--- src/rtl/perf_counter_ctrl_pkg.sv ---
// Shared core defines for the performance counter block:
// datapath width, register offsets, status bits and FSM encoding.
package perf_counter_ctrl_pkg;

  localparam int XLEN_DEF = 32;

  localparam logic [31:0] OFF_CYCLE = 32'h00;
  localparam logic [31:0] OFF_INSTR = 32'h04;
  localparam logic [31:0] OFF_CLEAR = 32'h08;
  localparam logic [31:0] OFF_SNAP  = 32'h0C;
  localparam logic [31:0] OFF_SCYC  = 32'h10;
  localparam logic [31:0] OFF_SINS  = 32'h14;
  localparam logic [31:0] OFF_STAT  = 32'h18;

  localparam int ST_OVF  = 0;
  localparam int ST_SNAP = 1;

  typedef enum logic {
    S_IDLE  = 1'b0,
    S_CLEAR = 1'b1
  } clr_state_e;

endpackage

--- src/rtl/perf_counter_ctrl_retire_counter.sv ---
// Retired-instruction counter with wrap detect and
// a sticky overflow flag.
module retire_counter #(
  parameter int XLEN = 32
) (
  input  logic            clk,
  input  logic            rst,
  input  logic            clr,
  input  logic            inc,
  output logic [XLEN-1:0] count,
  output logic            ovf
);

  // count retirements; clear beats a same-cycle retire
  always_ff @(posedge clk) begin
    if (rst || clr) begin
      count <= '0;
      ovf   <= 1'b0;
    end else if (inc) begin
      count <= count + 1'b1;
      if (&count) ovf <= 1'b1;
    end
  end

endmodule

--- src/rtl/perf_counter_ctrl.sv ---
// Performance counter MMIO block: decode, clear FSM,
// snapshot registers and registered read mux.
module perf_counter_ctrl
  import perf_counter_ctrl_pkg::*;
#(
  parameter int          XLEN      = XLEN_DEF,
  parameter logic [31:0] BASE_ADDR = 32'h8000_0010
) (
  input  logic            clk,
  input  logic            rst,
  input  logic [XLEN-1:0] cycle_cnt,
  output logic            counter_rst,
  input  logic            inst_retire,
  input  logic [31:0]     mmio_addr,
  input  logic            mmio_wen,
  input  logic            mmio_ren,
  output logic [XLEN-1:0] mmio_rdata
);

  clr_state_e      state, state_n;
  logic [31:0]     off;
  logic            wr_clr, wr_snap, clr_st;
  logic [XLEN-1:0] instr_cnt;
  logic            instr_ovf;
  logic [XLEN-1:0] snap_cyc, snap_ins;
  logic            snap_valid;
  logic [XLEN-1:0] rd_mux;

  assign off     = mmio_addr - BASE_ADDR;
  assign wr_clr  = mmio_wen && (off == OFF_CLEAR);
  assign wr_snap = mmio_wen && (off == OFF_SNAP);
  assign clr_st  = (state == S_CLEAR);

  assign counter_rst = rst || clr_st;

  retire_counter #(
    .XLEN(XLEN)
  ) u_retire (
    .clk  (clk),
    .rst  (rst),
    .clr  (clr_st),
    .inc  (inst_retire),
    .count(instr_cnt),
    .ovf  (instr_ovf)
  );

  // clear FSM state register
  always_ff @(posedge clk) begin
    if (rst) state <= S_IDLE;
    else     state <= state_n;
  end

  // clear FSM next state: a clear write (re)arms CLEAR
  always_comb begin
    state_n = S_IDLE;
    unique case (state)
      S_IDLE:  if (wr_clr) state_n = S_CLEAR;
      S_CLEAR: if (wr_clr) state_n = S_CLEAR;
    endcase
  end

  // snapshot capture; clear keeps values but drops valid
  always_ff @(posedge clk) begin
    if (rst) begin
      snap_cyc   <= '0;
      snap_ins   <= '0;
      snap_valid <= 1'b0;
    end else begin
      if (wr_snap) begin
        snap_cyc <= cycle_cnt;
        snap_ins <= instr_cnt;
      end
      if (clr_st)       snap_valid <= 1'b0;
      else if (wr_snap) snap_valid <= 1'b1;
    end
  end

  // read mux over the current (pre-write) state
  always_comb begin
    rd_mux = '0;
    case (off)
      OFF_CYCLE: rd_mux = cycle_cnt;
      OFF_INSTR: rd_mux = instr_cnt;
      OFF_SCYC:  rd_mux = snap_cyc;
      OFF_SINS:  rd_mux = snap_ins;
      OFF_STAT: begin
        rd_mux[ST_OVF]  = instr_ovf;
        rd_mux[ST_SNAP] = snap_valid;
      end
      default:   rd_mux = '0;
    endcase
  end

  // registered read data, zero when idle or in reset
  always_ff @(posedge clk) begin
    if (rst)           mmio_rdata <= '0;
    else if (mmio_ren) mmio_rdata <= rd_mux;
    else               mmio_rdata <= '0;
  end

endmodule
--- config.mk ---
export PLATFORM = ihp-sg13g2
export DESIGN_NAME = perf_counter_ctrl
export DESIGN_NICKNAME = d
export VERILOG_FILES = /design/src/rtl/perf_counter_ctrl_pkg.sv /design/src/rtl/perf_counter_ctrl_retire_counter.sv /design/src/rtl/perf_counter_ctrl.sv
export SDC_FILE = /design/constraint.sdc
export NUM_CORES = 1
export LEC_CHECK = 0
export ABC_AREA = 1
export BUFFER_PORTS_ARGS = -buffer_cell sg13g2_buf_2
export CORE_MARGIN = 30
export CORE_UTILIZATION = 25
export CTS_BUF_LIST = sg13g2_buf_8
export CTS_CLUSTER_SIZE = 6
export DETAILED_ROUTE_END_ITERATION = 12
export PLACE_DENSITY = 0.51
export REMOVE_ABC_BUFFERS = 1
export SYNTH_ARGS = -nofsm -noshare
export SYNTH_HDL_FRONTEND = slang
export SYNTH_SLANG_ARGS = --single-unit
--- constraint.sdc ---
create_clock -name clk -period 2.08 [get_ports clk]
set_input_delay 0.312 -clock clk [delete_from_list [all_inputs] [get_ports clk]]
set_output_delay 0.312 -clock clk [all_outputs]
set_load 0.05 [all_outputs]
==> results.tsv, run 1 <==
stage	metric	value	unit
outcome	status	finished, violations left	
outcome	failing checks	fanout limit	
critical_path	Crit. End Element	flip-flop	
place	IO Port Bufs	101	
logic_synthesis	post-synthesis compound-gate area fraction	0.207	
critical_path	Crit path arrival time	2130	ps
logic_synthesis	cell with the most instances after synthesis	dfrbpq_1	
min_path	HP Start	rst	
clocking	worst-skew pair later-pin latency	300	ps
logic_synthesis	synthesis-stage register bit count	131	
sta	unrepaired setup endpoints after global routing	yes	
clocking	H-tree lvl count	5	
die	number of primary I/O pins	102	
detailed_routing	First DRT Iteration DRCs	241	
clocking	CTS Sinks	131	
clocking	cts hold-fix bufs	0	
power_and_ir_drop	Leak	1800	nW
place	Final Wtd Congestion	0.550	
clocking	CTS root buffer	buf_8	
detailed_routing	Routed Antenna Nets	0	
final_layout	Core Util, Final	0.337	
logic_synthesis	distinct cell type count after synthesis	27	
sta	PnR worst setup slack	115	ps
grt	gr usage total	0.0457	
clocking	clock-pin transition on the worst setup and hold timing paths	30	ps
place	Place WS	-15.3	ps
logic_synthesis	Synthesis Warnings	1	
min_path	Hold Path Sink	clr_st	
power_and_ir_drop	PD cells	428	nW/um2
detailed_routing	Metal3 WL	11800	um
critical_path	Max stage delay cell, worst path	nor3_2	
detailed_routing	Metal4 WL post-DR	200	um
detailed_routing	uppermost routed layer	Metal5	
power_and_ir_drop	Pwr Total	6.10	mW
sta	Clock Skew	7.22	ps
logic_synthesis	sequential share of the synthesized area	0.596	
logic_synthesis	Mean Syn Cell Area	16.7	um2
logic_synthesis	largest area contributor in the synthesized netlist	dfrbpq_1	
sta	post-route minimum period	1960	ps
logic_synthesis	top cells by count, synth	dfrbpq_1, a21oi_1, inv_1, o21ai_1, a22oi_1	
sta	count of final setup violators	0	
logic_synthesis	Synth area leaders	dfrbpq_1, a21oi_1, a22oi_1	
critical_path	CP Max Fanout	5	
place	Detail Placement HPWL	19400	um
detailed_routing	DRC Markers	0	
sta	Fin Hold WS	142	ps
detailed_routing	final WL	24800	um
sta	max-fanout violation count	1	
sta	hold violation total from the final report	0	
critical_path	WP data required	2250	ps
sta	Slew Viols, Final	0	
sta	Final period util	0.945	
die	core area	42200	um2
grt	initial antenna violation count	0	
die	Starting Density	0.255	
detailed_routing	vias per cell	5.44	
run	# Max-Cap Violations	0	
logic_synthesis	mux cell area share after synthesis	0	
min_path	Hold Crit Class	input pin to flip-flop	
logic_synthesis	xor/xnor share of the synthesized area	0	
detailed_routing	via count	5287	
detailed_routing	wl on Metal2	12700	um
logic_synthesis	Post-Syn Area	10800	um2
grt	largest net degree at the start of global routing	17	
grt	GR Overflow Total	0	
min_path	worst hold stages	2	
clocking	deepest clock path buffer count	3	
sta	Least-Margin Pin Slew	288	ps
sta	Worst slew margin	0.885	
detailed_routing	first-pass iteration count of the detailed router	4	
critical_path	Crit Path Class	flip-flop to flip-flop	
die	row count	54	
critical_path	Setup crit start kind	flip-flop	
sta	Peak Freq	509	MHz
critical_path	worst path cell trace	inv_2 -> nor3_2 -> nand4_1 -> nor3_2 -> nand4_1 -> buf_2 -> nor3_2 -> nand4_1 -> nor3_2 -> nand4_1 -> nor3_2 -> nand4_1 -> a21oi_1	
final_layout	n_diodes	0	
final_layout	Synth-to-Final Area Change	32.3	%
final_layout	share of layout cells above drive strength 1	0.203	
die	Die Area	71600	um2
critical_path	Max stage delay on crit path	190	ps
logic_synthesis	Cells after Synth	644	
final_layout	NumNets Final	1040	
die	Die Span X	267	um
logic_synthesis	Simple-Gate Fraction of Synth Area	0.120	
detailed_routing	Routed wire per std cell	25.5	um
clocking	CTS buffer count	49	
critical_path	r2r startpoint	u_retire.count[2]	
die	height of the die	267	um
critical_path	r2r setup slk	120	ps
critical_path	r2r worst-path depth	13	
logic_synthesis	largest family of logic cells by synthesized area	compound AO/OA/AOI/OAI gates	
critical_path	R2R Path End	u_retire.ovf	
die	tap cells	0	
grt	global-route wire length before repair	37300	um
clocking	CTS tree	done	
logic_synthesis	Main synth FF type	dfrbpq_1	
grt	vias in the first global route	5500	
power_and_ir_drop	worst vdd ir	18.9	mV
logic_synthesis	top cell type's share of synthesized area	0.596	
==> logic make-up (layout without fill, tap and decap cells) <==
logic type | after synthesis | count (layout)
buffers and inverters | 132 | 330
other | 1 | 131
DFF | 131 | 131
and+or+nand+nor | 148 | 148
AOI/OAI and AO/OA | 232 | 232
==> where the power goes <==
group / internal [mW] / switching [mW] / total, mW
Combinational: 0.0464 / 0.0834 / 0.130
Sequential: 3.42 / 0.00107 / 3.42
Clock: 1.72 / 0.822 / 2.55
==> area by class of cell <==
class | instances | area, um2
fillers | 2811 | 28000
clock buffers | 49 | 1160
clock inverters | 3 | 16.3
tie cells | 131 | 951
multi-input cells | 380 | 3530
inverters | 88 | 486
repair buffers | 190 | 1680
flip-flops and latches | 131 | 6420
==> metrics by stage <==
stage / setup TNS (ps) / instance area, um2 / cells
6_report: 0 / 14200 / 972
4_1_cts: 0 / 14200 / 967
3_3_place_gp: 0 / 13000 / 915
3_5_place_dp: -15.3 / 13000 / 915
2_1_floorplan: -133820 / 11400 / 730
5_1_grt: -150 / 14200 / 972
==> worst max-delay path by stage <==
stage | from | to | slack [ps] | cells after the start
after floorplan | mmio_addr[14] | snap_cyc[0] | -2020 | 8
after global placement | mmio_addr[14] | mmio_rdata[8] | 10 | 13
after detailed placement | mmio_addr[14] | mmio_rdata[8] | -20 | 13
after CTS | u_retire.count[3] | u_retire.count[31] | 70 | 13
after global routing | u_retire.count[1] | u_retire.ovf | -70 | 13
final | u_retire.count[2] | u_retire.ovf | 120 | 13
==> what timing repair did <==
item / 4_1_cts / 5_1_grt
setup endpoints to repair: 0 / 5
gates resized for setup: 0 / 4
setup buffers: 0 / 5
==> critical path: cells and delay by family, from the launching register on <==
kind | cells | cell delay, ps
AO/OA/AOI/OAI | 1 | 100
flip-flops | 1 | 180
buffers and inverters | 2 | 160
AND/OR/NAND/NOR | 10 | 1410
==> registers in the layout (all words and copies together) (netlist names) <==
name	count
snap_cyc	32
clr_st	1
snap_ins	32
u_retire.ovf	1
mmio_rdata	32
snap_valid	1
u_retire.count	32
==> routing by layer <==
layer | vias to the layer above | GRT usage
Metal1 | 2859 | -
Metal2 | 2377 | 0.105
Metal3 | 49 | 0.0803
Metal4 | 2 | 0
Metal5 | - | 0
==> cells in the final DEF, fill, tap and decap left out, types with 3 or more instances in the layout <==
master,synthesis,routed
nor4_1,5,5
a21oi_1,99,99
dfrbpq_2,0,3
nand3_1,5,5
buf_1,43,56
o21ai_1,67,67
nor2b_1,6,6
a22oi_1,63,63
nor3_2,5,5
inv_1,86,89
tiehi,1,131
nor2_1,46,46
buf_4,1,3
and2_1,7,7
buf_8,0,52
dfrbpq_1,131,128
nand2_1,25,25
buf_2,0,128
nor3_1,33,33
nand4_1,8,8
Power figures use the tool's default switching activity.
==> run 2: changes to the inputs <==
- CAP_MARGIN: not set -> 0
- CTS_BUF_LIST: sg13g2_buf_8 -> sg13g2_buf_16
==> run 2 against run 1 <==
The flow still finishes with violations (fanout limit). Die area unchanged. Sequential share of layout area decreased by 3.1 points. Via count decreased by 1.6%. Critical endpoint is now u_retire.count[30]. Global-route usage about the same. Worst setup slack got worse by 6.1 ps. Sequential power about the same.
==> results.tsv, run 2 (synthesized netlist as in run 1, its figures left out) <==
stage	metric	value	unit
grt	initial antenna violation count	0	
detailed_routing	DRC Markers	0	
clocking	clock-pin transition on the worst setup and hold timing paths	20	ps
grt	GR Overflow Total	0	
clocking	worst-skew pair later-pin latency	290	ps
sta	Least-Margin Pin Slew	307	ps
die	number of primary I/O pins	102	
sta	Peak Freq	507	MHz
critical_path	cell repeated most along the worst path	nor3_2	
final_layout	fin cells	969	
sta	Clock Skew	17.9	ps
sta	Slew Viols, Final	0	
place	IO Port Bufs	101	
min_path	Hold Crit Class	input pin to flip-flop	
sta	PnR worst setup slack	109	ps
clocking	CTS Sinks	131	
sta	post-route minimum period	1970	ps
detailed_routing	final WL	24700	um
outcome	status	finished, violations left	
final_layout	final instance area	15300	um2
place	Final Wtd Congestion	0.550	
detailed_routing	First DRT Iteration DRCs	254	
detailed_routing	vias per cell	5.37	
critical_path	Crit. End Element	flip-flop	
final_layout	Synth-to-Final Area Change	42.0	%
sta	max-fanout violation count	1	
final_layout	# fillers	2724	
critical_path	Crit path arrival time	2140	ps
grt	global-route wire length before repair	37300	um
grt	largest net degree at the start of global routing	17	
sta	Final period util	0.948	
sta	setup TNS	0	ps
place	DP Area	13000	um2
place	Detail Placement HPWL	19400	um
detailed_routing	first-pass iteration count of the detailed router	4	
critical_path	Max stage delay cell, worst path	dfrbpq_2	
clocking	CTS root buffer	buf_16	
sta	Worst slew margin	0.877	
grt	gr usage total	0.0456	
sta	count of final setup violators	0	
run	# Max-Cap Violations	0	
die	Die Span X	267	um
critical_path	CP Max Fanout	4	
final_layout	area used by multi-input combinational logic	3530	um2
critical_path	Max stage delay on crit path	180	ps
clocking	H-tree lvl count	5	
die	row count	54	
sta	Fin Hold WS	155	ps
power_and_ir_drop	Leak	1770	nW
final_layout	NumNets Final	1037	
die	core area	42200	um2
die	Die Area	71600	um2
outcome	failing checks	fanout limit	
final_layout	share of layout cells above drive strength 1	0.201	
die	tap cells	0	
place	Cells after DPL	915	
critical_path	r2r setup slk	110	ps
critical_path	WP data required	2250	ps
sta	hold violation total from the final report	0	
clocking	CTS tree	done	
clocking	cts hold-fix bufs	0	
power_and_ir_drop	worst vdd ir	13.0	mV
die	Starting Density	0.255	
place	Place WS	-15.3	ps
final_layout	most common cell after layout, fill and taps aside	tiehi	
die	height of the die	267	um
final_layout	Storage cell area	6420	um2
critical_path	worst path cell trace	inv_2 -> nor3_2 -> nand4_1 -> nor3_2 -> nand4_1 -> buf_2 -> nor3_2 -> nand4_1 -> nor3_2 -> nand4_1 -> nor3_2 -> buf_1 -> nand2_2 -> nor2_2 -> nor2_1 -> nor2_1	
grt	vias in the first global route	5491	
final_layout	most frequent cells in the layout	tiehi, dfrbpq_1, buf_2	
detailed_routing	Routed Antenna Nets	0	
detailed_routing	via count	5200	
final_layout	n_diodes	0	
critical_path	Crit Path Class	flip-flop to flip-flop	
power_and_ir_drop	PD cells	528	nW/um2
critical_path	Setup crit start kind	flip-flop	
detailed_routing	Routed wire per std cell	25.5	um
clocking	deepest clock path buffer count	3	
clocking	CTS buffer count	49	
[run 2: cell count changes in the layout (fill, tap and decap cells not counted), sizes merged]
cell and delta:
buf -3
[run 2: area by class of cell]
cell class	instances	share of cell area
Sequential cell	131	0.420
Clock buffer	49	0.145
Tie cell	131	0.0622
Clock inverter	3	0.00107
Timing Repair Buffer	187	0.109
Multi-Input combinational cell	380	0.231
Inverter	88	0.0316
[run 2: final timing paths]
| check | from | endpoint | cells past startpoint |
|---|---|---|---|
| worst min register to register | u_retire.count[2] | snap_ins[2] | 2 |
| worst min-delay path | rst | clr_st | 2 |
| worst max-delay path | u_retire.count[3] | u_retire.count[30] | 16 |
| worst max register to register | u_retire.count[3] | u_retire.count[30] | 16 |
[run 2: power by group]
part	switching, mW	internal [mW]	total (mW)
clock	1.10	3.41	4.51
sequential	0.00108	3.42	3.42
combinational	0.0836	0.0460	0.130
[run 2: critical path, delay by kind of cell (launching register included)]
family                 cells  cell delay [ps]
AND/OR/NAND/NOR           13             1420
flip-flops                 1              180
buffers and inverters      3              280
[run 2: through the flow]
| step | utilization | power (mW) |
|---|---|---|
| global route | 0.362 | 8.26 |
| CTS | 0.361 | 8.11 |
| finish | 0.362 | 8.06 |
| floorplan | - | 3.50 |
| detailed placement | 0.308 | 3.57 |
| global placement | 0.308 | 3.57 |
[run 2: per-layer routing]
layer	GRT usage	wire [um]	part of all wire	vias up
Metal5	0.0000476	0	0	-
Metal4	0.000179	361	0.015	0
Metal1	-	-	-	2852
Metal2	0.103	12500	0.51	2290
Metal3	0.0813	11800	0.48	58
[run 2: what timing repair did]
action	in CTS	in global routing
endpoints found under the setup margin	0	3
setup buffers	0	2
resized for setup	0	1
==> run 3: changes to the inputs <==
- GPL_ROUTABILITY_DRIVEN: not set -> 0
- PLACE_DENSITY: 0.51 -> 0.5
- SYNTH_HIERARCHICAL: not set -> 1
==> run 3 against run 2 <==
The run still ends with fanout limit unresolved. Sequential share of layout area is 3.9 points lower. Maximum frequency is 6.7% higher. Non-clock buffer count is 7 lower. Die area is 16% higher. Worst setup slack better by 120 ps. Critical endpoint is now u_retire/count[23]. Largest cell class unchanged.
==> results.tsv, run 3 <==
stage	metric	value	unit
final_layout	Synth-to-Final Area Change	29.9	%
final_layout	n_diodes	0	
detailed_routing	first-pass iteration count of the detailed router	4	
power_and_ir_drop	worst vdd ir	11.7	mV
critical_path	Max stage delay on crit path	230	ps
die	Starting Density	0.252	
die	Die Span X	288	um
critical_path	Crit. End Element	flip-flop	
run	# Max-Cap Violations	0	
grt	largest net degree at the start of global routing	17	
place	IO Port Bufs	101	
critical_path	Max stage delay cell, worst path	nand4_1	
outcome	status	finished, violations left	
grt	initial antenna violation count	0	
sta	unrepaired setup endpoints after global routing	no	
sta	Clock Skew	5.81	ps
die	number of primary I/O pins	102	
critical_path	worst path cell trace	inv_1 -> nor3_2 -> nand4_1 -> nor3_2 -> nand3_1 -> nor3_2 -> nand3_1 -> nor3_2 -> nand3_1 -> nand2_1 -> nor2_1	
sta	Fin Hold WS	173	ps
sta	count of final setup violators	0	
logic_synthesis	largest area contributor in the synthesized netlist	dfrbpq_1	
clocking	CTS buffer count	49	
sta	Worst slew margin	0.881	
grt	global-route wire length before repair	41100	um
clocking	CTS root buffer	buf_16	
final_layout	area used by multi-input combinational logic	4700	um2
clocking	clock-pin transition on the worst setup and hold timing paths	20	ps
clocking	CTS Sinks	131	
power_and_ir_drop	PD cells	481	nW/um2
die	row count	60	
power_and_ir_drop	Leak	2250	nW
critical_path	Crit path arrival time	2010	ps
detailed_routing	First DRT Iteration DRCs	168	
grt	gr usage total	0.0441	
final_layout	most common cell after layout, fill and taps aside	inv_1	
logic_synthesis	distinct cell type count after synthesis	31	
sta	Peak Freq	542	MHz
detailed_routing	wl on Metal2	14700	um
detailed_routing	uppermost routed layer	Metal4	
die	core area	51500	um2
logic_synthesis	synthesis-stage register bit count	131	
sta	Least-Margin Pin Slew	298	ps
final_layout	share of layout cells above drive strength 1	0.239	
outcome	failing checks	fanout limit	
sta	Slew Viols, Final	0	
sta	post-route minimum period	1850	ps
critical_path	cell repeated most along the worst path	nor3_2	
final_layout	Storage cell area	6420	um2
grt	vias in the first global route	6097	
grt	GR Overflow Total	0	
clocking	deepest clock path buffer count	3	
logic_synthesis	sequential share of the synthesized area	0.495	
sta	Final period util	0.888	
place	DP Area	14600	um2
die	height of the die	288	um
die	Die Area	82800	um2
detailed_routing	Metal4 WL post-DR	210	um
detailed_routing	vias per cell	5.01	
die	tap cells	0	
power_and_ir_drop	Pwr Total	8.10	mW
logic_synthesis	Main synth FF type	dfrbpq_1	
critical_path	Setup crit start kind	flip-flop	
detailed_routing	final WL	26900	um
final_layout	NumNets Final	1215	
logic_synthesis	Post-Syn Area	13000	um2
critical_path	WP data required	2250	ps
critical_path	CP Max Fanout	5	
logic_synthesis	Mean Syn Cell Area	15.7	um2
clocking	CTS tree	done	
final_layout	most frequent cells in the layout	inv_1, dfrbpq_1, tiehi	
clocking	H-tree lvl count	5	
sta	hold violation total from the final report	0	
logic_synthesis	Synth area leaders	dfrbpq_1, o21ai_1, inv_1	
logic_synthesis	cell with the most instances after synthesis	inv_1	
final_layout	final instance area	16800	um2
critical_path	CP top delay family	simple AND/OR/NAND/NOR gates	
detailed_routing	Routed wire per std cell	23.4	um
clocking	worst-skew pair later-pin latency	290	ps
detailed_routing	DRC Markers	0	
final_layout	Core Util, Final	0.327	
sta	max-fanout violation count	1	
place	Detail Placement HPWL	21500	um
final_layout	# fillers	3447	
logic_synthesis	top cells by count, synth	inv_1, dfrbpq_1, o21ai_1, nor2_1, nand2_1	
critical_path	Crit Path Class	flip-flop to flip-flop	
logic_synthesis	top cell type's share of synthesized area	0.495	
detailed_routing	Routed Antenna Nets	0	
min_path	Hold Crit Class	input pin to flip-flop	
logic_synthesis	Synthesis Warnings	4	
detailed_routing	Metal3 WL	11900	um
detailed_routing	via count	5750	
critical_path	WP buf/inv	1	
logic_synthesis	Cells after Synth	828	
run 3: changes by cell type in the layout (fill, tap and decap cells not counted), moves of 15 or more:
cell,delta
a22oi_1,-63
a21oi_1,-59
inv_1,+58
o21ai_1,+58
nand2_1,+41
nor2_1,+38
a21oi_2,+30
nor2b_1,+26
nand2_2,+24
nor2b_2,+15
run 3: worst paths after layout:
check                     from            endpoint  slack, ps  cells after the start
max          u_retire/count[2]  u_retire/count[23]        230                     11
min                        rst              clr_st        170                      2
max reg2reg  u_retire/count[2]  u_retire/count[23]        230                     11
min reg2reg       u_retire/ovf        u_retire/ovf        310                      2
run 3: routing by layer:
layer | track usage | up-vias
Metal5 | 0 | -
Metal4 | 0 | 0
Metal3 | 0.0721 | 36
Metal2 | 0.108 | 2471
Metal1 | - | 3243
run 3: logic make-up (layout without fill, tap and decap cells):
group / after synthesis / count (layout) / synth area share
simple gates: 311 / 311 / 0.214
buf+inv: 189 / 379 / 0.141
compound gates: 195 / 195 / 0.149
flops: 131 / 131 / 0.495
other cells: 2 / 131 / 0.00112
run 3: metrics by stage:
step	std cells	worst slack, ps	TNS [ps]
6_report	1147	233	0
5_1_grt	1147	5.64	0
4_1_cts	1141	185	0
3_5_place_dp	1089	63.6	0
3_3_place_gp	1089	158	0
2_1_floorplan	915	-726	-47280
run 3: area by class of cell:
| class | instances | area share |
|---|---|---|
| sequential | 131 | 0.381 |
| multi-input combinational | 506 | 0.279 |
| clock buffer | 49 | 0.132 |
| timing repair buffer | 180 | 0.100 |
| tie | 131 | 0.0565 |
| inverter | 147 | 0.0495 |
| clock inverter | 3 | 0.000970 |
run 3: power breakdown:
part           switching (mW)  internal, mW
Combinational          0.0904        0.0524
Clock                    1.12          3.41
Sequential            0.00120          3.42
Total                    1.21          6.88
run 3: what timing repair did:
| item | in CTS | in global routing |
|---|---|---|
| setup buffers | 0 | 6 |
| setup endpoints to repair | 0 | 3 |
| gates resized for setup | 0 | 0 |
| hold buffers | 0 | 0 |
run 3: worst register-to-register path, stage by stage (launching register included):
cell and delay [ps]:
dfrbpq_1 220, inv_1 70, nor3_2 160, nand4_1 230
nor3_2 180, nand3_1 160, nor3_2 150, nand3_1 150
nor3_2 170, nand3_1 130, nand2_1 60, nor2_1 40
